[src/rtl/indicator_pkg.sv]
// Shared definitions for the indicator-position stream blocks.
package indicator_pkg;

  localparam int unsigned POS_W    = 5;
  localparam int unsigned SEGMENTS = 32;

  typedef enum logic [1:0] {
    REST = 2'd0,
    HOLD = 2'd1,
    FALL = 2'd2
  } pk_state_e;

  // Segment k lights when it lies below the bar or is the (non-zero) peak dot.
  function automatic logic [SEGMENTS-1:0] bar_map(input logic [POS_W-1:0] level,
                                                  input logic [POS_W-1:0] peak);
    logic [SEGMENTS-1:0] seg;
    for (int k = 0; k < SEGMENTS; k++) begin
      seg[k] = (k < int'(level)) || ((k == int'(peak)) && (peak != '0));
    end
    return seg;
  endfunction

endpackage

[src/rtl/tick_prescaler.sv]
// Free-running divider: one-cycle tick every DIV clock cycles.
module tick_prescaler #(
  parameter int unsigned DIV = 1024
) (
  input  logic clk,
  input  logic reset,
  output logic o_tick
);

  localparam int unsigned CW = $clog2(DIV) + 1;
  localparam logic [CW-1:0] CntLast = CW'(DIV - 1);

  logic [CW-1:0] cnt_q;

  // Tick is decoded from the count so it lines up with the wrap cycle.
  always_comb begin
    o_tick = (cnt_q == CntLast);
  end

  // Count 0..DIV-1 and wrap.
  always_ff @(posedge clk or negedge reset) begin
    if (!reset) begin
      cnt_q <= '0;
    end else if (o_tick) begin
      cnt_q <= '0;
    end else begin
      cnt_q <= cnt_q + CW'(1);
    end
  end

endmodule

[src/rtl/indicator_bar_driver.sv]
// LED bar driver: instant attack, step-wise release, held-then-falling peak dot.
module indicator_bar_driver
  import indicator_pkg::*;
#(
  parameter int unsigned TICK_DIV    = 1024,
  parameter int unsigned HOLD_TICKS  = 64,
  parameter int unsigned DECAY_TICKS = 4
) (
  input  logic                clk,
  input  logic                reset,
  input  logic                i_valid,
  output logic                i_ready,
  input  logic [POS_W-1:0]    i_position,
  output logic [SEGMENTS-1:0] o_bar,
  output logic [POS_W-1:0]    o_peak
);

  localparam int unsigned DW = $clog2(DECAY_TICKS) + 1;
  localparam int unsigned HW = $clog2(HOLD_TICKS) + 1;
  localparam logic [DW-1:0] DecayLast = DW'(DECAY_TICKS - 1);
  localparam logic [HW-1:0] HoldInit  = HW'(HOLD_TICKS);

  logic                tick;
  logic                step;
  logic                accept;
  logic                ready_q;
  logic [DW-1:0]       decay_q, decay_d;
  logic [HW-1:0]       hold_q, hold_d;
  logic [POS_W-1:0]    target_q, target_d;
  logic [POS_W-1:0]    level_q, level_d;
  logic [POS_W-1:0]    peak_q, peak_d;
  pk_state_e           state_q, state_d;
  logic [SEGMENTS-1:0] bar_q, bar_d;

  tick_prescaler #(
    .DIV (TICK_DIV)
  ) u_tick_prescaler (
    .clk    (clk),
    .reset  (reset),
    .o_tick (tick)
  );

  assign accept = i_valid && ready_q;
  assign step   = tick && (decay_q == DecayLast);

  // State register: everything clears asynchronously, ready rises on the first edge after.
  always_ff @(posedge clk or negedge reset) begin
    if (!reset) begin
      ready_q  <= 1'b0;
      decay_q  <= '0;
      hold_q   <= '0;
      target_q <= '0;
      level_q  <= '0;
      peak_q   <= '0;
      state_q  <= REST;
      bar_q    <= '0;
    end else begin
      ready_q  <= 1'b1;
      decay_q  <= decay_d;
      hold_q   <= hold_d;
      target_q <= target_d;
      level_q  <= level_d;
      peak_q   <= peak_d;
      state_q  <= state_d;
      bar_q    <= bar_d;
    end
  end

  // Next-state: step divider, bar attack/release and the peak-dot FSM.
  always_comb begin
    decay_d  = decay_q;
    target_d = target_q;
    level_d  = level_q;
    state_d  = state_q;
    peak_d   = peak_q;
    hold_d   = hold_q;

    if (tick) begin
      decay_d = (decay_q == DecayLast) ? '0 : decay_q + DW'(1);
    end

    // An accept in a step cycle swallows that step.
    if (accept) begin
      target_d = i_position;
      if (i_position >= level_q) begin
        level_d = i_position;
      end
    end else if (step && (level_q > target_q)) begin
      level_d = level_q - POS_W'(1);
    end

    if (accept && (i_position != '0) && (i_position >= peak_q)) begin
      peak_d  = i_position;
      hold_d  = HoldInit;
      state_d = HOLD;
    end else begin
      unique case (state_q)
        REST: peak_d = level_d;
        HOLD: begin
          if (tick) begin
            hold_d = hold_q - HW'(1);
            if (hold_q == HW'(1)) begin
              state_d = FALL;
            end
          end
        end
        FALL: begin
          if (step && !accept) begin
            // Zero guard keeps peak-1 from wrapping.
            if ((peak_q == '0) || ((peak_q - POS_W'(1)) <= level_d)) begin
              peak_d  = level_d;
              state_d = REST;
            end else begin
              peak_d = peak_q - POS_W'(1);
            end
          end
        end
        default: state_d = REST;
      endcase
    end
  end

  // Outputs: segment image computed from next-state so it is registered with it.
  always_comb begin
    bar_d   = bar_map(level_d, peak_d);
    o_bar   = bar_q;
    o_peak  = peak_q;
    i_ready = ready_q;
  end

endmodule

[config.mk]
export PLATFORM = ihp-sg13g2
export DESIGN_NAME = indicator_bar_driver
export DESIGN_NICKNAME = d
export VERILOG_FILES = /design/src/rtl/indicator_pkg.sv /design/src/rtl/tick_prescaler.sv /design/src/rtl/indicator_bar_driver.sv
export SDC_FILE = /design/constraint.sdc
export NUM_CORES = 1
export LEC_CHECK = 0
export BUFFER_PORTS_ARGS = -buffer_cell sg13g2_buf_2
export CAP_MARGIN = 5
export CORE_AREA = 18 18 141 144
export CTS_CLUSTER_DIAMETER = 150
export CTS_CLUSTER_SIZE = 7
export DETAILED_ROUTE_END_ITERATION = 10
export DIE_AREA = 0 0 159 162
export PLACE_DENSITY = 0.66
export SETUP_SLACK_MARGIN = 0.1
export SYNTH_ARGS = -nofsm -noshare
export SYNTH_HDL_FRONTEND = slang
export SYNTH_SLANG_ARGS = --single-unit
[constraint.sdc]
create_clock -name clk -period 7.1 [get_ports clk]
set_input_delay 1.42 -clock clk [delete_from_list [all_inputs] [get_ports clk]]
set_output_delay 1.42 -clock clk [all_outputs]
set_load 0.005 [all_outputs]
[ihp-sg13g2_excerpts/config.mk]
# Some lines of ihp-sg13g2/config.mk
# The design's config.mk overrides what is set with ?=.
export DONT_USE_CELLS += \
sg13g2_lgcp_1 \
sg13g2_sighold \
sg13g2_slgcp_1 \
sg13g2_dfrbp_2
export IO_PLACER_V ?= Metal2
export IO_PLACER_H ?= Metal3
export MIN_ROUTING_LAYER    ?= Metal2
export MAX_ROUTING_LAYER    ?= Metal5
[ihp-sg13g2_excerpts/tech.lef]
# Some lines of ihp-sg13g2/lef/sg13g2_tech.lef
LAYER Metal1
  TYPE ROUTING ;
  DIRECTION HORIZONTAL ;
  PITCH 0.42 ;
  WIDTH 0.16 ;
END Metal1
LAYER Metal2
  TYPE ROUTING ;
  DIRECTION VERTICAL ;
  PITCH 0.48 ;
  WIDTH 0.20 ;
END Metal2
LAYER Metal3
  TYPE ROUTING ;
  DIRECTION HORIZONTAL ;
  PITCH 0.42 ;
  WIDTH 0.20 ;
END Metal3
LAYER Metal4
  TYPE ROUTING ;
  DIRECTION VERTICAL ;
  PITCH 0.48 ;
  WIDTH 0.20 ;
END Metal4
LAYER Metal5
  TYPE ROUTING ;
  DIRECTION HORIZONTAL ;
  PITCH 0.42 ;
  WIDTH 0.20 ;
END Metal5
# Some lines of ihp-sg13g2/lef/sg13g2_stdcell.lef
SITE CoreSite
  CLASS CORE ;
  SIZE 0.48 BY 3.78 ;
END CoreSite
[ihp-sg13g2_excerpts/setRC.tcl]
# Some lines of ihp-sg13g2/setRC.tcl
# Resistance in kohm and capacitance in pF, per um of wire. Final timing uses extracted values instead.
set_layer_rc -layer Metal2 -resistance 2.53519E-03 -capacitance 1.69121E-04
set_layer_rc -layer Metal3 -resistance 1.54329E-03 -capacitance 1.82832E-04
set_layer_rc -layer Metal4 -resistance 6.31424E-04 -capacitance 1.66454E-04
set_layer_rc -layer Metal5 -resistance 6.84051E-04 -capacitance 8.57431E-05
set_wire_rc -signal -resistance 2.07259E-03 -capacitance 1.73072E-04
set_wire_rc -clock -resistance 2.48603E-03 -capacitance 1.44812E-04
[ihp-sg13g2_excerpts/cells.lib]
/* Parts of the Liberty data used for synthesis and timing (excerpt, values as in the source). It
   holds, for a selection of cell families, the type with the most instances after synthesis of run
   1. It also covers part of the worst setup path after layout of run 1. Some of that path's arcs
   have their delay table, with only the index points near the path's slews and loads. Where several
   tables fit an arc's edges, the slowest sets its delay; tables that set no delay on this path are
   left out. Further tables are examples, with their first few index points only. Everything else is
   left out. */
/* ihp-sg13g2/lib/sg13g2_stdcell_typ_1p20V_25C.lib */
library (sg13g2_stdcell_typ_1p20V_25C) {
  delay_model : table_lookup;
  capacitive_load_unit (1,pf);
  leakage_power_unit : "1pW";
  time_unit : "1ns";
  voltage_unit : "1V";
  nom_temperature : 25;
  nom_voltage : 1.2;
  operating_conditions (sg13g2_stdcell_typ_1p20V_25C) {
    process : 1;
    temperature : 25;
    voltage : 1.2;
  }
  lu_table_template (TIMING_DELAY_7x7ds1) {
    variable_1 : input_net_transition;
    variable_2 : total_output_net_capacitance;
  }
  power_lut_template (passive_POWER_7x1ds1) {
    variable_1 : input_transition_time;
  }
  cell (sg13g2_a221oi_1) {
    area : 14.5152;
    pin (Y) {
      direction : "output";
      function : "!((A1*A2)+(B1*B2)+C1)";
      max_capacitance : 0.3;
      timing () {
        related_pin : "B2";
        timing_sense : negative_unate;
        timing_type : combinational;
        when : "(A1 * !A2 * B1 * !C1)";
        cell_rise (TIMING_DELAY_7x7ds1) {
          index_1 ("0.0186, 0.0966, 0.174");
          index_2 ("0.001, 0.0234, 0.039, 0.0648");
          values ( \
            "0.107336, 0.3069, 0.444153, 0.670791", \
            "0.136267, 0.33759, 0.475176, 0.70241", \
            "0.157489, 0.364341, 0.502094, 0.729024" \
          );
        }
      }
    }
    pin (A1) {
      direction : "input";
      capacitance : 0.00296655;
      rise_capacitance : 0.00294125;
      fall_capacitance : 0.00299185;
    }
    pin (A2) {
      direction : "input";
      capacitance : 0.00300247;
      rise_capacitance : 0.00305076;
      fall_capacitance : 0.00295419;
    }
    pin (B1) {
      direction : "input";
      capacitance : 0.00292453;
      rise_capacitance : 0.00291621;
      fall_capacitance : 0.00293285;
    }
    pin (B2) {
      direction : "input";
      capacitance : 0.00302059;
      rise_capacitance : 0.00308525;
      fall_capacitance : 0.00295594;
    }
    pin (C1) {
      direction : "input";
      capacitance : 0.0028559;
      rise_capacitance : 0.00293337;
      fall_capacitance : 0.00277843;
    }
  }
  cell (sg13g2_buf_2) {
    area : 9.072;
    pin (X) {
      direction : "output";
      function : "A";
      max_capacitance : 0.6;
      timing () {
        related_pin : "A";
        timing_sense : positive_unate;
        timing_type : combinational;
        cell_fall (TIMING_DELAY_7x7ds1) {
          index_1 ("0.0186, 0.0966");
          index_2 ("0.001, 0.0468");
          values ( \
            "0.0610477, 0.122568", \
            "0.0973287, 0.160149" \
          );
        }
      }
    }
    pin (A) {
      direction : "input";
      capacitance : 0.00261926;
      rise_capacitance : 0.002663;
      fall_capacitance : 0.00257552;
    }
  }
  cell (sg13g2_dfrbpq_1) {
    area : 48.9888;
    cell_leakage_power : 510.516;
    pin (Q) {
      direction : "output";
      function : "IQ";
      max_capacitance : 0.3;
    }
    pin (CLK) {
      direction : "input";
      capacitance : 0.00276968;
      rise_capacitance : 0.00296935;
      fall_capacitance : 0.00253673;
      internal_power () {
        rise_power (passive_POWER_7x1ds1) {
          index_1 ("0.0186, 0.0966, 0.174");
          values ( \
            "0.0110468, 0.0106605, 0.0106869" \
          );
        }
      }
    }
    pin (D) {
      direction : "input";
      capacitance : 0.00141962;
      rise_capacitance : 0.00140953;
      fall_capacitance : 0.00142972;
    }
    pin (RESET_B) {
      direction : "input";
      capacitance : 0.00508666;
      rise_capacitance : 0.00509659;
      fall_capacitance : 0.00507838;
    }
    ff (IQ,IQN) {
      clear : "RESET_B'";
      clocked_on : "CLK";
      next_state : "D";
    }
  }
  cell (sg13g2_inv_2) {
    area : 7.2576;
    pin (Y) {
      direction : "output";
      function : "!(A)";
      max_capacitance : 0.6;
      timing () {
        related_pin : "A";
        timing_sense : negative_unate;
        timing_type : combinational;
        cell_fall (TIMING_DELAY_7x7ds1) {
          index_1 ("0.174, 0.3294, 0.6408");
          index_2 ("0.001, 0.0468");
          values ( \
            "0.0429622, 0.15119", \
            "0.0539328, 0.201876", \
            "0.0687964, 0.27678" \
          );
        }
      }
    }
    pin (A) {
      direction : "input";
      capacitance : 0.00567488;
      rise_capacitance : 0.0057764;
      fall_capacitance : 0.00557335;
    }
  }
  cell (sg13g2_nand2_1) {
    area : 7.2576;
    cell_leakage_power : 81.2456;
    pin (Y) {
      direction : "output";
      function : "!(A*B)";
      max_capacitance : 0.3;
    }
    pin (A) {
      direction : "input";
      capacitance : 0.00288593;
      rise_capacitance : 0.00292764;
      fall_capacitance : 0.00284422;
    }
    pin (B) {
      direction : "input";
      capacitance : 0.00297812;
      rise_capacitance : 0.00309603;
      fall_capacitance : 0.0028602;
    }
  }
  cell (sg13g2_nand2b_2) {
    area : 14.5152;
    pin (Y) {
      direction : "output";
      function : "!(!A_N*B)";
      max_capacitance : 0.6;
      timing () {
        related_pin : "B";
        timing_sense : negative_unate;
        timing_type : combinational;
        cell_fall (TIMING_DELAY_7x7ds1) {
          index_1 ("0.174, 0.3294, 0.6408");
          index_2 ("0.001, 0.0468");
          values ( \
            "0.0602434, 0.206255", \
            "0.0761152, 0.262702", \
            "0.099079, 0.347005" \
          );
        }
      }
    }
    pin (A_N) {
      direction : "input";
      capacitance : 0.00219968;
      rise_capacitance : 0.00223209;
      fall_capacitance : 0.00216728;
    }
    pin (B) {
      direction : "input";
      capacitance : 0.00561566;
      rise_capacitance : 0.00570838;
      fall_capacitance : 0.00552294;
    }
  }
  cell (sg13g2_nor2_1) {
    area : 7.2576;
    cell_leakage_power : 82.9235;
    pin (Y) {
      direction : "output";
      function : "!(A+B)";
      max_capacitance : 0.3;
    }
    pin (A) {
      direction : "input";
      capacitance : 0.00304068;
      rise_capacitance : 0.00301218;
      fall_capacitance : 0.00306918;
    }
    pin (B) {
      direction : "input";
      capacitance : 0.00291906;
      rise_capacitance : 0.00299277;
      fall_capacitance : 0.00284534;
    }
  }
  cell (sg13g2_nor3_1) {
    area : 9.072;
    pin (Y) {
      direction : "output";
      function : "!(A+B+C)";
      max_capacitance : 0.3;
      timing () {
        related_pin : "B";
        timing_sense : negative_unate;
        timing_type : combinational;
        cell_rise (TIMING_DELAY_7x7ds1) {
          index_1 ("0.0186, 0.0966, 0.174");
          index_2 ("0.001, 0.0234");
          values ( \
            "0.0713288, 0.270165", \
            "0.0964829, 0.298894", \
            "0.112423, 0.325133" \
          );
        }
      }
    }
    pin (A) {
      direction : "input";
      capacitance : 0.00301098;
      rise_capacitance : 0.00297013;
      fall_capacitance : 0.00305182;
    }
    pin (B) {
      direction : "input";
      capacitance : 0.00302226;
      rise_capacitance : 0.00301265;
      fall_capacitance : 0.00303188;
    }
    pin (C) {
      direction : "input";
      capacitance : 0.00289876;
      rise_capacitance : 0.00297618;
      fall_capacitance : 0.00282134;
    }
  }
  cell (sg13g2_o21ai_1) {
    area : 9.072;
    cell_leakage_power : 126.64;
    pin (Y) {
      direction : "output";
      function : "!((A1+A2)*B1)";
      max_capacitance : 0.3;
    }
    pin (A1) {
      direction : "input";
      capacitance : 0.00337155;
      rise_capacitance : 0.00346418;
      fall_capacitance : 0.00327892;
    }
    pin (A2) {
      direction : "input";
      capacitance : 0.0033406;
      rise_capacitance : 0.00352754;
      fall_capacitance : 0.00315366;
    }
    pin (B1) {
      direction : "input";
      capacitance : 0.00320963;
      rise_capacitance : 0.00329962;
      fall_capacitance : 0.00311964;
    }
  }
  cell (sg13g2_or3_1) {
    area : 12.7008;
    pin (X) {
      direction : "output";
      function : "(A+B+C)";
      max_capacitance : 0.3;
      timing () {
        related_pin : "B";
        timing_sense : positive_unate;
        timing_type : combinational;
        cell_fall (TIMING_DELAY_7x7ds1) {
          index_1 ("0.174, 0.3294, 0.6408");
          index_2 ("0.001, 0.0234, 0.039");
          values ( \
            "0.177169, 0.254006, 0.292505", \
            "0.209146, 0.28931, 0.328312", \
            "0.253286, 0.340232, 0.380473" \
          );
        }
      }
    }
    pin (A) {
      direction : "input";
      capacitance : 0.00259423;
      rise_capacitance : 0.00260481;
      fall_capacitance : 0.00258366;
    }
    pin (B) {
      direction : "input";
      capacitance : 0.00252763;
      rise_capacitance : 0.00256438;
      fall_capacitance : 0.00249088;
    }
    pin (C) {
      direction : "input";
      capacitance : 0.00240308;
      rise_capacitance : 0.00249939;
      fall_capacitance : 0.00230678;
    }
  }
}
## After elaboration in Yosys (flattened, before gate mapping)

Cells that the tools add are included.

| storage, ports and cells | value |
|---|---|
| logic and storage cells | 188 |
| memory bits (writable) | 0 |
| bits of input ports | 8 |
| bits in registers | 71 |
| latch bits | 0 |
| memories | 0 |
| ROM bits | 0 |
| output and inout bits | 38 |

| operators by class | value |
|---|---|
| shifts and indexed selects | 0 |
| $lt $le $gt $ge | 35 |
| add/subtract/negate cells | 5 |
| div/mod/pow operators | 0 |
| $mul | 0 |
| reductions and logical operators | 80 |
| equal/unequal tests | 41 |
| bitwise gates (word level) | 0 |
| mux-type cells | 18 |

Operators with widths:

| cell | count |
|---|---|
| 5-bit == test, first input constant | 16 |
| 5-bit less-than comparator, first input constant | 15 |
| 4-bit by 5-bit == test with 1-bit output, first input constant | 8 |
| 4-bit by 5-bit less-than comparator with 1-bit output, first input constant | 8 |
| 1-bit logical AND | 38 |
| 1-bit logical OR | 32 |
| 5-bit 2-to-1 mux | 6 |
| 7-bit 2-to-1 mux | 3 |
| 3-bit by 5-bit == test with 1-bit output, first input constant | 4 |
| 3-bit by 5-bit less-than comparator with 1-bit output, first input constant | 4 |
| 3-bit != test, second input constant | 4 |
| 11-bit by 1-bit adder with 11-bit output, second input constant | 1 |
| 11-bit by 10-bit == test with 1-bit output, second input constant | 1 |
| 11-bit 2-to-1 mux | 1 |
| 2-bit by 5-bit == test with 1-bit output, first input constant | 2 |
| 5-bit >= comparator | 2 |
| 5-bit logical NOT | 2 |
| 1-bit by 5-bit less-than comparator with 1-bit output, first input constant | 2 |
| 2-bit by 5-bit less-than comparator with 1-bit output, first input constant | 2 |
| 2-bit 2-to-1 mux | 5 |
| 5-bit case mux with 2 select lines | 1 |
| 5-bit nonzero test | 2 |
| 5-bit by 1-bit subtractor with 5-bit output, second input constant | 2 |
| 7-bit by 1-bit == test with 1-bit output, second input constant | 1 |
| other kinds (16) | 17 |

## Depth between registers and ports, before layout

Gate-level depths: netlist of run 1.

| logic depth | value |
|---|---|
| word-level depth | 14 |
| gate-level depth with buffers | 16 |
| mapped depth without buffers | 14 |

## Cells and area by module

Synthesis of run 1 repeated with hierarchy kept, for this count alone.

| second synthesis, totals | value |
|---|---|
| cells, all modules | 440 |
| area, all modules | 7023.4 µm² |

By module, submodules not included:

| module | sequential area each (µm²) | times used | area each (µm²) | cells an instance |
|---|---|---|---|---|
| indicator_bar_driver | 2939.3 | 1 | 6212.4 | 405 |
| tick_prescaler | 538.9 | 1 | 811.0 | 35 |

## Worst setup path after synthesis of run 1

Ideal clock, no wire load.

| timing path | value |
|---|---|
| kind | input to register |
| from | input i_valid |
| to | register bar_q[9], in the netlist o_bar[9] |
| buffers on the path | 1 |
| path slack | 3.461 ns |
| cell stages on the path | 13 |
| data required time | 6.969 ns |
| setup time | 0.131 ns |
| data arrival time | 3.508 ns |
| cell sequence | nand2_2 nand4_1 or3_1 buf_4 or4_1 a221oi_1 nand2b_2 nand4_1 a21o_2 and4_1 nor3_2 nand3_1 o21ai_1 |

| between the ends | value |
|---|---|
| longest elaborated chain between the ends | 11 |
| elaborated cells on any way between the ends | 17 |
| those cells by class | order compare: 2; eq/ne: 1; mux: 5; reduce/logical: 9 |

Ends and longest elaborated chain:

| element | line | RTL |
|---|---|---|
| start, declared | indicator_bar_driver.sv:11 | `input logic i_valid,` |
| 1-bit logical AND (*) | indicator_bar_driver.sv:43 | `assign accept = i_valid && ready_q;` |
| 5-bit 2-to-1 mux | indicator_bar_driver.sv:83 | `if (accept) begin` |
| 5-bit less-or-equal comparator | indicator_bar_driver.sv:110 | `if ((peak_q == '0) \|\| ((peak_q - POS_W'(1)) <= level_d)) begin` |
| 1-bit logical OR | indicator_bar_driver.sv:110 |  |
| 5-bit 2-to-1 mux | indicator_bar_driver.sv:110 |  |
| 5-bit 2-to-1 mux | indicator_bar_driver.sv:108 | `if (step && !accept) begin` |
| 5-bit case mux with 2 select lines | indicator_bar_driver.sv:97 | `unique case (state_q)` |
| 5-bit 2-to-1 mux | indicator_bar_driver.sv:92 | `if (accept && (i_position != '0) && (i_position >= peak_q)) begin` |
| 5-bit == test / 5-bit nonzero test (equally long branches) | indicator_pkg.sv:18 | `seg[k] = (k < int'(level)) \|\| ((k == int'(peak)) && (peak != '0));` |
| 1-bit logical AND | indicator_pkg.sv:18 |  |
| 1-bit logical OR (*) | indicator_pkg.sv:18 |  |
| named net bar_d[9] | indicator_bar_driver.sv:33 | `logic [SEGMENTS-1:0] bar_q, bar_d;` |
| end signal, assigned | indicator_bar_driver.sv:65 | `bar_q <= bar_d;` |
| end, declared | indicator_bar_driver.sv:33 |  |

Mark *: on every way through the listed nets, which the timed path passes. The rest lies on a longest branch.
A chain may end at the register's enable or synchronous reset.

## Worst setup path after layout of run 1

| timing path | value |
|---|---|
| from | input i_valid |
| to | register bar_q[30], in the netlist o_bar[30] |

| between the ends | value |
|---|---|
| longest elaborated chain between the ends | 11 |
| elaborated cells on any way between the ends | 17 |
| those cells by class | order compare: 2; eq/ne: 1; mux: 5; reduce/logical: 9 |

Ends and longest elaborated chain:

| element | line | RTL |
|---|---|---|
| 1-bit logical AND (*) | indicator_bar_driver.sv:43 |  |
| 5-bit 2-to-1 mux | indicator_bar_driver.sv:83 |  |
| 5-bit less-or-equal comparator | indicator_bar_driver.sv:110 |  |
| 1-bit logical OR | indicator_bar_driver.sv:110 |  |
| 5-bit 2-to-1 mux | indicator_bar_driver.sv:110 |  |
| 5-bit 2-to-1 mux | indicator_bar_driver.sv:108 |  |
| 5-bit case mux with 2 select lines | indicator_bar_driver.sv:97 |  |
| 5-bit 2-to-1 mux (*) | indicator_bar_driver.sv:92 |  |
| named net peak_d[0] | indicator_bar_driver.sv:31 | `logic [POS_W-1:0] peak_q, peak_d;` |
| 2-bit by 5-bit == test with 1-bit output / 5-bit nonzero test (equally long branches) | indicator_pkg.sv:18 |  |
| 1-bit logical AND (*) | indicator_pkg.sv:18 |  |
| 1-bit logical OR (*) | indicator_pkg.sv:18 |  |
| named net bar_d[30] | indicator_bar_driver.sv:33 |  |

Marked as above.

## Cells and area after synthesis of run 1, for the excerpt's cell types

Cells by type:

| library cell | count | area (µm²) |
|---|---|---|
| dfrbpq_1 | 71 | 3478.2 |
| o21ai_1 | 52 | 471.7 |
| nand2_1 | 35 | 254.0 |
| nor2_1 | 33 | 239.5 |
| nor3_1 | 16 | 145.2 |
| a221oi_1 | 15 | 217.7 |
| buf_2 | 6 | 54.4 |
| or3_1 | 3 | 38.1 |
| inv_2 | 2 | 14.5 |
| nand2b_2 | 1 | 14.5 |
| other types (26) | 188 | 1901.4 |
| all cells | 422 | 6829.3 |

## Worst setup path after layout of run 1, arc by arc

Extracted parasitics: loads include the wires, and delays are computed at the effective capacitance, not at the whole load.

| start of the path | value |
|---|---|
| kind | input to register |
| arrival at the input port | 1.4200 ns |

Arcs:

| library cell | pins | edge in and out | wire delay to the input (ns) | input slew (ns) | output load (pF) | arc delay (ns) | output arrival (ns) |
|---|---|---|---|---|---|---|---|
| buf_2 | A -> X | fall -> fall | 0.0000 | 0.0001 | 0.0099 | 0.0643 | 1.4843 |
| nand2_2 | A -> Y | fall -> rise | 0.0001 | 0.0271 | 0.0181 | 0.0480 | 1.5324 |
| nand4_1 | C -> Y | rise -> fall | 0.0003 | 0.0523 | 0.0267 | 0.2960 | 1.8287 |
| or3_1 | B -> X | fall -> fall | 0.0002 | 0.3147 | 0.0070 | 0.2273 | 2.0563 |
| buf_1 | A -> X | fall -> fall | 0.0001 | 0.0497 | 0.0382 | 0.1542 | 2.2106 |
| or3_1 | C -> X | fall -> fall | 0.0004 | 0.1234 | 0.0047 | 0.1617 | 2.3726 |
| a221oi_1 | B2 -> Y | fall -> rise | 0.0000 | 0.0401 | 0.0364 | 0.4297 | 2.8024 |
| nand2b_2 | B -> Y | rise -> fall | 0.0009 | 0.5028 | 0.0268 | 0.2129 | 3.0162 |
| nand4_1 | C -> Y | fall -> rise | 0.0001 | 0.1727 | 0.0158 | 0.1448 | 3.1610 |
| a21o_2 | A1 -> X | rise -> rise | 0.0001 | 0.1086 | 0.0266 | 0.1717 | 3.3328 |
| nand3_1 | B -> Y | rise -> fall | 0.0004 | 0.0716 | 0.0036 | 0.0874 | 3.4205 |
| a21oi_1 | A2 -> Y | fall -> rise | 0.0000 | 0.0615 | 0.0189 | 0.1773 | 3.5978 |
| inv_2 | A -> Y | rise -> fall | 0.0003 | 0.1799 | 0.0309 | 0.1147 | 3.7128 |
| nor3_1 | B -> Y | fall -> rise | 0.0005 | 0.0896 | 0.0233 | 0.2954 | 4.0087 |
| a21o_1 | A2 -> X | rise -> rise | 0.0004 | 0.3166 | 0.0046 | 0.1876 | 4.1967 |

| end of the path | value |
|---|---|
| data arrival time | 4.1967 ns |
| data required time | 7.3204 ns |
| path slack | 3.1237 ns |

==> impl_results.html, run 1 <==
<table>
<tr><th>Metric</th><th>Value</th></tr>
<tr><th colspan="2">Placed design</th></tr>
<tr><td>Number of input and output port buffers inserted</td><td>45</td></tr>
<tr><td>Final GP Congestion</td><td>~0.48</td></tr>
<tr><td>Post-place setup slack</td><td>2.82 ns</td></tr>
<tr><td>Detailed Place HPWL</td><td>10,300 um</td></tr>
<tr><th colspan="2">Synth</th></tr>
<tr><td>Share of Yosys cell area claimed by the top area cell type</td><td>0.509</td></tr>
<tr><td>Number of register bits inferred by synthesis</td><td>between 70 and 80</td></tr>
<tr><td>Post-synth cell types</td><td>36</td></tr>
<tr><td>Synthesized area per cell</td><td>about 16 sq um</td></tr>
<tr><td>Top area cells in the synthesized netlist</td><td>sg13g2_dfrbpq_1 51%, sg13g2_o21ai_1 6.9%, sg13g2_nand2_1 3.7%, sg13g2_nor2_1 3.5%, sg13g2_a221oi_1 3.2%</td></tr>
<tr><td>Fraction of the yosys area taken by sequential cells</td><td>0.509</td></tr>
<tr><td>Syn Nets</td><td>between 400 and 500</td></tr>
<tr><td>Cells after synthesis</td><td>between 400 and 500</td></tr>
<tr><td>Yosys synthesis warning count</td><td>1</td></tr>
<tr><td>Combined area of all synthesized cells</td><td>6830 sq um</td></tr>
<tr><td>Cell type contributing the most total cell area after synthesis</td><td>sg13g2_dfrbpq_1</td></tr>
<tr><th colspan="2">Hold path</th></tr>
<tr><td>Number of cells on the worst hold path</td><td>1</td></tr>
<tr><td>Hold Path Class</td><td>register to register</td></tr>
<tr><td>Min-delay src</td><td>decay_q[2]</td></tr>
<tr><td>Endpoint, Worst Hold</td><td>decay_q[2]</td></tr>
<tr><th colspan="2">STA</th></tr>
<tr><td>Worst-case clock skew</td><td>between 0.01 and 0.015 ns</td></tr>
<tr><td>Upper clock frequency limit</td><td>approximately 0.25 GHz</td></tr>
<tr><td>Fin Setup TNS</td><td>0 ns</td></tr>
<tr><td>Final-report setup violation count</td><td>0</td></tr>
<tr><td>Worst slew slack as a fraction of its limit</td><td>0.788</td></tr>
<tr><td>Number of max-slew violations in the final report</td><td>0</td></tr>
<tr><td>Max-fanout violation count</td><td>1</td></tr>
<tr><td>Unrepaired setup endpoints after global routing</td><td>no</td></tr>
<tr><td>Measured slew at the worst slew-check pin</td><td>around 0.53 ns</td></tr>
<tr><td>Minimum clock period</td><td>around 4.0 ns</td></tr>
<tr><td>Final critical-path setup slack</td><td>3.12 ns</td></tr>
<tr><td>Share of the cycle needed by the critical path after routing</td><td>0.560</td></tr>
<tr><td>Final Hold Violating Endpoints</td><td>0</td></tr>
<tr><th colspan="2">Detailed routing</th></tr>
<tr><td>Via density per instance</td><td>around 6.5</td></tr>
<tr><td>Residual antenna-violating net count after detailed routing</td><td>0</td></tr>
<tr><td>Metal3 layer wire length in the routed design</td><td>~5800 um</td></tr>
<tr><td>Vias after detailed routing</td><td>between 3,000 and 4,000</td></tr>
<tr><td>Routed wire length per instance</td><td>between 20 and 30 um</td></tr>
<tr><td>Total routed wirelength</td><td>around 14,000 um</td></tr>
<tr><td>Routed length on Metal2</td><td>a little over 7000 um</td></tr>
<tr><td>Iteration-0 DRC count of the detailed router</td><td>about 240</td></tr>
<tr><td>Number of detailed-route iterations in the first pass</td><td>4</td></tr>
<tr><td>DRC Markers</td><td>0</td></tr>
<tr><td>Metal4 WL</td><td>473 um</td></tr>
<tr><th colspan="2">Clock network</th></tr>
<tr><td>CTS buffer count</td><td>17</td></tr>
<tr><td>Post-CTS Setup Inserts</td><td>0</td></tr>
<tr><td>CTS HTree Levels</td><td>4</td></tr>
<tr><td>Clk buf depth</td><td>2</td></tr>
<tr><td>Post-CTS Resized</td><td>0</td></tr>
<tr><td>Buffer type at the clock tree root</td><td>sg13g2_buf_4</td></tr>
<tr><td>Clock tree from TritonCTS</td><td>built</td></tr>
<tr><td>TritonCTS Sinks</td><td>71</td></tr>
<tr><td>Clock Latency Late Sink</td><td>~0.34 ns</td></tr>
<tr><td>Clock transition at the registers of the reported paths</td><td>roughly 0.03 ns</td></tr>
<tr><td>Number of buffers inserted by hold repair at cts</td><td>0</td></tr>
<tr><th colspan="2">Status</th></tr>
<tr><td>Violations in the final reports</td><td>max-fanout violations</td></tr>
<tr><td>Outcome</td><td>complete, but fails checks</td></tr>
<tr><th colspan="2">Setup path</th></tr>
<tr><td>Critical Path Fanout Max</td><td>8</td></tr>
<tr><td>Worst setup EP type</td><td>register</td></tr>
<tr><td>Start-to-end type of the worst setup path</td><td>input port to register</td></tr>
<tr><td>Worst setup slack for register-to-register paths</td><td>3.97 ns</td></tr>
<tr><td>Required time worst endpoint</td><td>between 7 and 8 ns</td></tr>
<tr><td>Data arrival time at the worst-slack endpoint</td><td>roughly 4.2 ns</td></tr>
<tr><td>Launching element of the worst setup path</td><td>i_valid</td></tr>
<tr><td>Startpoint type of the worst setup path</td><td>input port</td></tr>
<tr><td>End of the worst register-to-register path</td><td>o_bar[30]</td></tr>
<tr><td>Worst-path cell chain</td><td>buf_2 &gt; nand2_2 &gt; nand4_1 &gt; or3_1 &gt; buf_1 &gt; or3_1 &gt; a221oi_1 &gt; nand2b_2 &gt; nand4_1 &gt; a21o_2 &gt; nand3_1 &gt; a21oi_1 &gt; inv_2 &gt; nor3_1 &gt; a21o_1</td></tr>
<tr><td>CP peak stage delay</td><td>between 0.4 and 0.5 ns</td></tr>
<tr><td>Slowest-stage cell, CP</td><td>sg13g2_a221oi_1</td></tr>
<tr><td>Cell family contributing the most delay on the critical path</td><td>simple AND/OR/NAND/NOR gates</td></tr>
<tr><td>R2R Path Start</td><td>u_tick_prescaler.cnt_q[10]</td></tr>
<tr><td>Critical path buffer and inverter count</td><td>3</td></tr>
<tr><td>Number of cells on the worst reg-to-reg path</td><td>14</td></tr>
<tr><th colspan="2">GRT</th></tr>
<tr><td>Global-route total usage across every layer</td><td>0.0738</td></tr>
<tr><td>Number of global-route vias before repair</td><td>around 3,300</td></tr>
<tr><td>Number of antenna violations at the first check in global routing</td><td>0</td></tr>
<tr><td>Grt ovf</td><td>0</td></tr>
<tr><td>Global-route wire length before repair</td><td>21,700 um</td></tr>
<tr><td>Pin count of the biggest net entering global routing</td><td>17</td></tr>
<tr><th colspan="2">Floorplan</th></tr>
<tr><td>Die Outline Area</td><td>between 20,000 and 30,000 sq um</td></tr>
<tr><td>Die Span Y</td><td>roughly 160 um</td></tr>
<tr><td>Std cell rows</td><td>33</td></tr>
<tr><td>Starting density of the core</td><td>0.447</td></tr>
<tr><td>Floorplan Core Area</td><td>15,300 sq um</td></tr>
<tr><td>Number of well taps</td><td>0</td></tr>
<tr><td>Ports placed on the boundary</td><td>46</td></tr>
<tr><td>Width of the die</td><td>approximately 160 um</td></tr>
<tr><th colspan="2">Layout</th></tr>
<tr><td>Count of fill cells added during filler insertion</td><td>910</td></tr>
<tr><td>Number of inserted diodes</td><td>0</td></tr>
<tr><td>Layout-stage area growth over the synthesis result</td><td>12.8%</td></tr>
<tr><td>Number of nets in the finished design</td><td>502</td></tr>
<tr><td>Fraction of layout instances using a drive strength above 1</td><td>0.144</td></tr>
<tr><td>Top library cells by usage in the layout, fill and taps aside</td><td>71 x sg13g2_dfrbpq_1, 52 x sg13g2_o21ai_1, 45 x sg13g2_buf_2</td></tr>
<tr><td>Commonest non-fill, non-tap cell in the layout</td><td>sg13g2_dfrbpq_1</td></tr>
<tr><th colspan="2">Pwr</th></tr>
<tr><td>Static leakage power</td><td>between 500 and 600 nW</td></tr>
<tr><td>Pwr Total</td><td>about 0.0014 W</td></tr>
<tr><td>Peak VDD IR</td><td>1.99 mV</td></tr>
<tr><td>Power Density</td><td>roughly 180 nW/um^2</td></tr>
<tr><th colspan="2">Flow run</th></tr>
<tr><td>Max capacitance violation total</td><td>0</td></tr>
</table>
[worst max-delay path by stage]
stage	endpoint	depth (start not counted)	slack (ns)
after detailed placement	o_bar[30]	15	2.82
after global routing	o_bar[30]	15	2.99
final	o_bar[30]	15	3.12
after CTS	o_bar[30]	15	3.20
after global placement	o_bar[26]	15	2.92
after floorplan	o_bar[9]	13	3.46
[power breakdown]
group	internal (W)	switching, W
clock network	0.000174	0.000113
registers	0.000616	0.0000401
logic	0.000151	0.000267
[sequential cells by signal (all words and copies together), names as in the netlist]
| register | flops |
|---|---|
| hold_q | 7 |
| decay_q | 3 |
| state_q | 2 |
| o_peak | 5 |
| o_bar | 32 |
| i_ready | 1 |
| target_q | 5 |
| u_tick_prescaler.cnt_q | 11 |
| level_q | 5 |
[per-layer routing]
| metal | vias to the layer above | part of all wire | GRT usage |
|---|---|---|---|
| Metal1 | 1679 | - | - |
| Metal5 | - | 0.00037 | 0 |
| Metal2 | 1504 | 0.54 | 0.193 |
| Metal4 | 2 | 0.035 | 0.00251 |
| Metal3 | 84 | 0.43 | 0.111 |
[cells by family (layout without fill, tap and decap cells)]
group | after synthesis | count (layout) | synth area share
AO/OA/AOI/OAI | 108 | 108 | 0.165
XOR/XNOR | 21 | 21 | 0.0446
buffers and inverters | 41 | 120 | 0.0420
flip-flops | 71 | 71 | 0.509
multiplexers | 1 | 1 | 0.00292
other | 1 | 1 | 0.00106
AND/OR/NAND/NOR | 179 | 179 | 0.235
[per-stage QoR]
stage	util	instances	area (sq um)	hold slack, ns
2_1_floorplan	-	422	6830	0.255
5_1_grt	0.505	501	7700	0.286
3_5_place_dp	0.476	475	7260	0.268
4_1_cts	0.505	501	7700	0.280
6_report	0.505	501	7700	0.274
3_3_place_gp	0.476	475	7260	0.266
[layout make-up]
cell class / count / area [sq um] / area share
clock buffers: 17 / 392 / 0.0509
clock inverters: 9 / 49.0 / 0.00636
inverters: 26 / 145 / 0.0188
multi-input cells: 309 / 3060 / 0.397
flip-flops and latches: 71 / 3480 / 0.451
tie cells: 1 / 7.26 / 0.000942
repair buffers: 68 / 575 / 0.0747
[synth_stat cells]
master,number
sg13g2_a221oi_1,15
sg13g2_a21oi_1,23
sg13g2_or4_1,5
sg13g2_nor2b_1,17
sg13g2_nor3_1,16
sg13g2_and4_1,3
sg13g2_inv_2,2
sg13g2_o21ai_1,52
sg13g2_xnor2_1,13
sg13g2_nor4_1,8
sg13g2_buf_1,6
sg13g2_inv_1,24
sg13g2_nand4_1,5
sg13g2_nand3_1,17
sg13g2_a21o_1,13
sg13g2_nor3_2,1
sg13g2_or2_2,1
sg13g2_nand2b_1,15
sg13g2_nand2_1,35
sg13g2_dfrbpq_1,71
sg13g2_nor2_1,33
sg13g2_nand3b_1,2
sg13g2_and2_1,11
sg13g2_nor2_2,1
sg13g2_nand2b_2,1
sg13g2_buf_2,6
sg13g2_mux2_2,1
sg13g2_a21o_2,2
sg13g2_a22oi_1,3
sg13g2_or3_1,3
sg13g2_or2_1,3
sg13g2_tiehi,1
sg13g2_xor2_1,8
sg13g2_nand2_2,1
sg13g2_buf_4,3
sg13g2_and3_1,1
(Power assumes the default switching activity.)
==> inputs of run 2 (changes only) <==
==> constraint.sdc (replaced) <==
create_clock -name clk -period 3.8 [get_ports clk]
set_input_delay 0.76 -clock clk [delete_from_list [all_inputs] [get_ports clk]]
set_output_delay 0.76 -clock clk [all_outputs]
set_load 0.005 [all_outputs]
==> impl_results.html, run 2 (synthesized netlist as in run 1, its figures left out) <==
<table>
<tr><th>Metric</th><th>Value</th></tr>
<tr><th colspan="2">Clock network</th></tr>
<tr><td>Buffer type at the clock tree root</td><td>sg13g2_buf_4</td></tr>
<tr><td>Post-CTS Resized</td><td>0</td></tr>
<tr><td>TritonCTS Sinks</td><td>between 70 and 80</td></tr>
<tr><td>Clk buf depth</td><td>2</td></tr>
<tr><td>Clock tree from TritonCTS</td><td>built</td></tr>
<tr><td>CTS buffer count</td><td>17</td></tr>
<tr><td>Post-CTS Setup Inserts</td><td>0</td></tr>
<tr><td>CTS HTree Levels</td><td>4</td></tr>
<tr><td>Clock Latency Late Sink</td><td>between 0.3 and 0.4 ns</td></tr>
<tr><td>Clock transition at the registers of the reported paths</td><td>roughly 0.03 ns</td></tr>
<tr><td>Number of buffers inserted by hold repair at cts</td><td>0</td></tr>
<tr><th colspan="2">Setup path</th></tr>
<tr><td>Number of cells on the worst reg-to-reg path</td><td>12</td></tr>
<tr><td>Slowest-stage cell, CP</td><td>sg13g2_a221oi_1</td></tr>
<tr><td>R2R Path Start</td><td>u_tick_prescaler.cnt_q[10]</td></tr>
<tr><td>Start-to-end type of the worst setup path</td><td>input port to register</td></tr>
<tr><td>CP Capture Point</td><td>o_bar[13]</td></tr>
<tr><td>Required time worst endpoint</td><td>3.98 ns</td></tr>
<tr><td>Critical Path Fanout Max</td><td>7</td></tr>
<tr><td>Data arrival time at the worst-slack endpoint</td><td>~3.3 ns</td></tr>
<tr><td>Worst setup slack for register-to-register paths</td><td>a little over 0.9 ns</td></tr>
<tr><td>End of the worst register-to-register path</td><td>o_bar[13]</td></tr>
<tr><td>Most common cell type on the critical path</td><td>sg13g2_nand4_1</td></tr>
<tr><td>Launching element of the worst setup path</td><td>i_valid</td></tr>
<tr><td>CP peak stage delay</td><td>around 0.32 ns</td></tr>
<tr><td>Startpoint type of the worst setup path</td><td>input port</td></tr>
<tr><td>Worst-path cell chain</td><td>buf_2 &gt; nand2_2 &gt; nand4_1 &gt; or3_1 &gt; or4_1 &gt; a221oi_1 &gt; nand2b_2 &gt; nand4_1 &gt; a21o_2 &gt; and4_1 &gt; nor3_2 &gt; nand3_1 &gt; o21ai_1</td></tr>
<tr><td>Worst setup EP type</td><td>register</td></tr>
<tr><th colspan="2">Layout</th></tr>
<tr><td>Commonest non-fill, non-tap cell in the layout</td><td>sg13g2_dfrbpq_1</td></tr>
<tr><td>Layout-stage area growth over the synthesis result</td><td>13.0%</td></tr>
<tr><td>End-of-flow core utilization</td><td>0.506</td></tr>
<tr><td>Number of nets in the finished design</td><td>504</td></tr>
<tr><td>Fraction of layout instances using a drive strength above 1</td><td>0.143</td></tr>
<tr><td>Post-route non-filler standard cell count</td><td>roughly 500</td></tr>
<tr><td>Largest register FFs</td><td>32</td></tr>
<tr><td>Top library cells by usage in the layout, fill and taps aside</td><td>71 x sg13g2_dfrbpq_1, 52 x sg13g2_o21ai_1, 45 x sg13g2_buf_2</td></tr>
<tr><td>Number of inserted diodes</td><td>0</td></tr>
<tr><th colspan="2">STA</th></tr>
<tr><td>Max-fanout violation count</td><td>1</td></tr>
<tr><td>Final-report setup violation count</td><td>0</td></tr>
<tr><td>Fin Setup TNS</td><td>0 ns</td></tr>
<tr><td>Minimum clock period</td><td>3.09 ns</td></tr>
<tr><td>Share of the cycle needed by the critical path after routing</td><td>0.814</td></tr>
<tr><td>Worst-case clock skew</td><td>a little under 0.005 ns</td></tr>
<tr><td>Measured slew at the worst slew-check pin</td><td>between 0.4 and 0.5 ns</td></tr>
<tr><td>Worst slew slack as a fraction of its limit</td><td>0.809</td></tr>
<tr><td>Final critical-path setup slack</td><td>0.709 ns</td></tr>
<tr><td>Number of max-slew violations in the final report</td><td>0</td></tr>
<tr><td>Unrepaired setup endpoints after global routing</td><td>no</td></tr>
<tr><td>Final Hold Violating Endpoints</td><td>0</td></tr>
<tr><td>Upper clock frequency limit</td><td>0.323 GHz</td></tr>
<tr><th colspan="2">GRT</th></tr>
<tr><td>Global-route wire length before repair</td><td>21,800 um</td></tr>
<tr><td>Number of global-route vias before repair</td><td>approximately 3,300</td></tr>
<tr><td>Global-route total usage across every layer</td><td>0.0735</td></tr>
<tr><td>Grt ovf</td><td>0</td></tr>
<tr><td>Number of antenna violations at the first check in global routing</td><td>0</td></tr>
<tr><td>Pin count of the biggest net entering global routing</td><td>17</td></tr>
<tr><th colspan="2">Floorplan</th></tr>
<tr><td>Starting density of the core</td><td>0.447</td></tr>
<tr><td>Die Span Y</td><td>about 160 um</td></tr>
<tr><td>Ports placed on the boundary</td><td>46</td></tr>
<tr><td>Width of the die</td><td>159 um</td></tr>
<tr><td>Std cell rows</td><td>33</td></tr>
<tr><td>Number of well taps</td><td>0</td></tr>
<tr><td>Floorplan Core Area</td><td>around 15,000 sq um</td></tr>
<tr><td>Die Outline Area</td><td>between 20,000 and 30,000 sq um</td></tr>
<tr><th colspan="2">Pwr</th></tr>
<tr><td>Reported net switching power</td><td>~0.00079 W</td></tr>
<tr><td>Peak VDD IR</td><td>roughly 5 mV</td></tr>
<tr><td>Power Density</td><td>between 300 and 400 nW/um^2</td></tr>
<tr><td>Proportion of power drawn by the clock network</td><td>0.209</td></tr>
<tr><td>Share of power burned in combinational logic</td><td>0.310</td></tr>
<tr><td>Internal power component</td><td>roughly 0.0018 W</td></tr>
<tr><td>Static leakage power</td><td>511 nW</td></tr>
<tr><td>Switching share of total power</td><td>0.309</td></tr>
<tr><td>Portion of total power attributed to sequential cells</td><td>0.481</td></tr>
<tr><th colspan="2">Placed design</th></tr>
<tr><td>Final GP Congestion</td><td>about 0.53</td></tr>
<tr><td>Post-place setup slack</td><td>0.424 ns</td></tr>
<tr><td>Number of cells in the design after placement</td><td>~480</td></tr>
<tr><td>Detailed Place HPWL</td><td>~10,000 um</td></tr>
<tr><td>Number of input and output port buffers inserted</td><td>45</td></tr>
<tr><th colspan="2">Status</th></tr>
<tr><td>Violations in the final reports</td><td>max-fanout violations</td></tr>
<tr><td>Outcome</td><td>complete, but fails checks</td></tr>
<tr><th colspan="2">Hold path</th></tr>
<tr><td>Hold Path Class</td><td>register to register</td></tr>
<tr><th colspan="2">Detailed routing</th></tr>
<tr><td>Residual antenna-violating net count after detailed routing</td><td>0</td></tr>
<tr><td>DRC Markers</td><td>0</td></tr>
<tr><td>Number of detailed-route iterations in the first pass</td><td>4</td></tr>
<tr><td>Metal4 WL</td><td>571 um</td></tr>
<tr><td>Routed wire length per instance</td><td>~27 um</td></tr>
<tr><td>Top sig layer</td><td>Metal4</td></tr>
<tr><td>Routed length on Metal2</td><td>between 7000 and 8000 um</td></tr>
<tr><td>Total routed wirelength</td><td>between 10,000 and 15,000 um</td></tr>
<tr><td>Via density per instance</td><td>between 6 and 7</td></tr>
<tr><td>Vias after detailed routing</td><td>3,296</td></tr>
<tr><td>Metal3 layer wire length in the routed design</td><td>between 5000 and 6000 um</td></tr>
<tr><td>Iteration-0 DRC count of the detailed router</td><td>approximately 310</td></tr>
<tr><th colspan="2">Flow run</th></tr>
<tr><td>Max capacitance violation total</td><td>0</td></tr>
</table>
==> run 2: cell types whose count changed in the layout (fill, tap and decap cells not counted), sizes merged <==
cell	change
buf	+2
==> run 2: per-layer routing <==
layer / vias to the layer above / global-route usage
Metal2: 1504 / 0.193
Metal5: - / 0
Metal3: 107 / 0.111
Metal4: 0 / 0.000716
Metal1: 1685 / -
==> run 2: area by class of cell <==
class / count / area [sq um]
tie cells: 1 / 7.26
fillers: 879 / 7550
repair buffers: 70 / 590
inverters: 26 / 145
flip-flops and latches: 71 / 3480
clock buffers: 17 / 392
multi-input cells: 309 / 3060
clock inverters: 9 / 49.0
==> run 2: per-stage QoR <==
step | power, W | instance area (sq um) | hold WS, ns
floorplan | 0.00176 | 6830 | 0.255
global placement | 0.00200 | 7280 | 0.266
detailed placement | 0.00201 | 7280 | 0.267
CTS | 0.00254 | 7720 | 0.276
global route | 0.00269 | 7720 | 0.286
finish | 0.00254 | 7720 | 0.273
==> run 2: worst min-delay path by stage <==
| stage | start | end | slack (ns) | cells after the start |
|---|---|---|---|---|
| after floorplan | u_tick_prescaler.cnt_q[9] | u_tick_prescaler.cnt_q[9] | 0.25 | 1 |
| after global placement | decay_q[2] | decay_q[2] | 0.27 | 1 |
| after detailed placement | u_tick_prescaler.cnt_q[9] | u_tick_prescaler.cnt_q[9] | 0.27 | 1 |
| after CTS | u_tick_prescaler.cnt_q[9] | u_tick_prescaler.cnt_q[9] | 0.28 | 1 |
| after global routing | u_tick_prescaler.cnt_q[9] | u_tick_prescaler.cnt_q[9] | 0.29 | 1 |
| final | u_tick_prescaler.cnt_q[9] | u_tick_prescaler.cnt_q[9] | 0.27 | 1 |
==> run 2: power by group through the flow <==
stage                     Sequential, W  Clock (W)  Combinational [W]
after CTS                       0.00122   0.000543           0.000779
final                           0.00122   0.000531           0.000790
after global routing            0.00124   0.000575           0.000879
after floorplan                 0.00121          0           0.000547
after global placement          0.00123          0           0.000768
after detailed placement        0.00123          0           0.000775
==> run 2: critical path: cells and delay by family <==
kind | cells | cell delay (ns)
buffers and inverters | 1 | 0.06
and+or+nand+nor | 9 | 1.74
AOI/OAI and AO/OA | 3 | 0.72
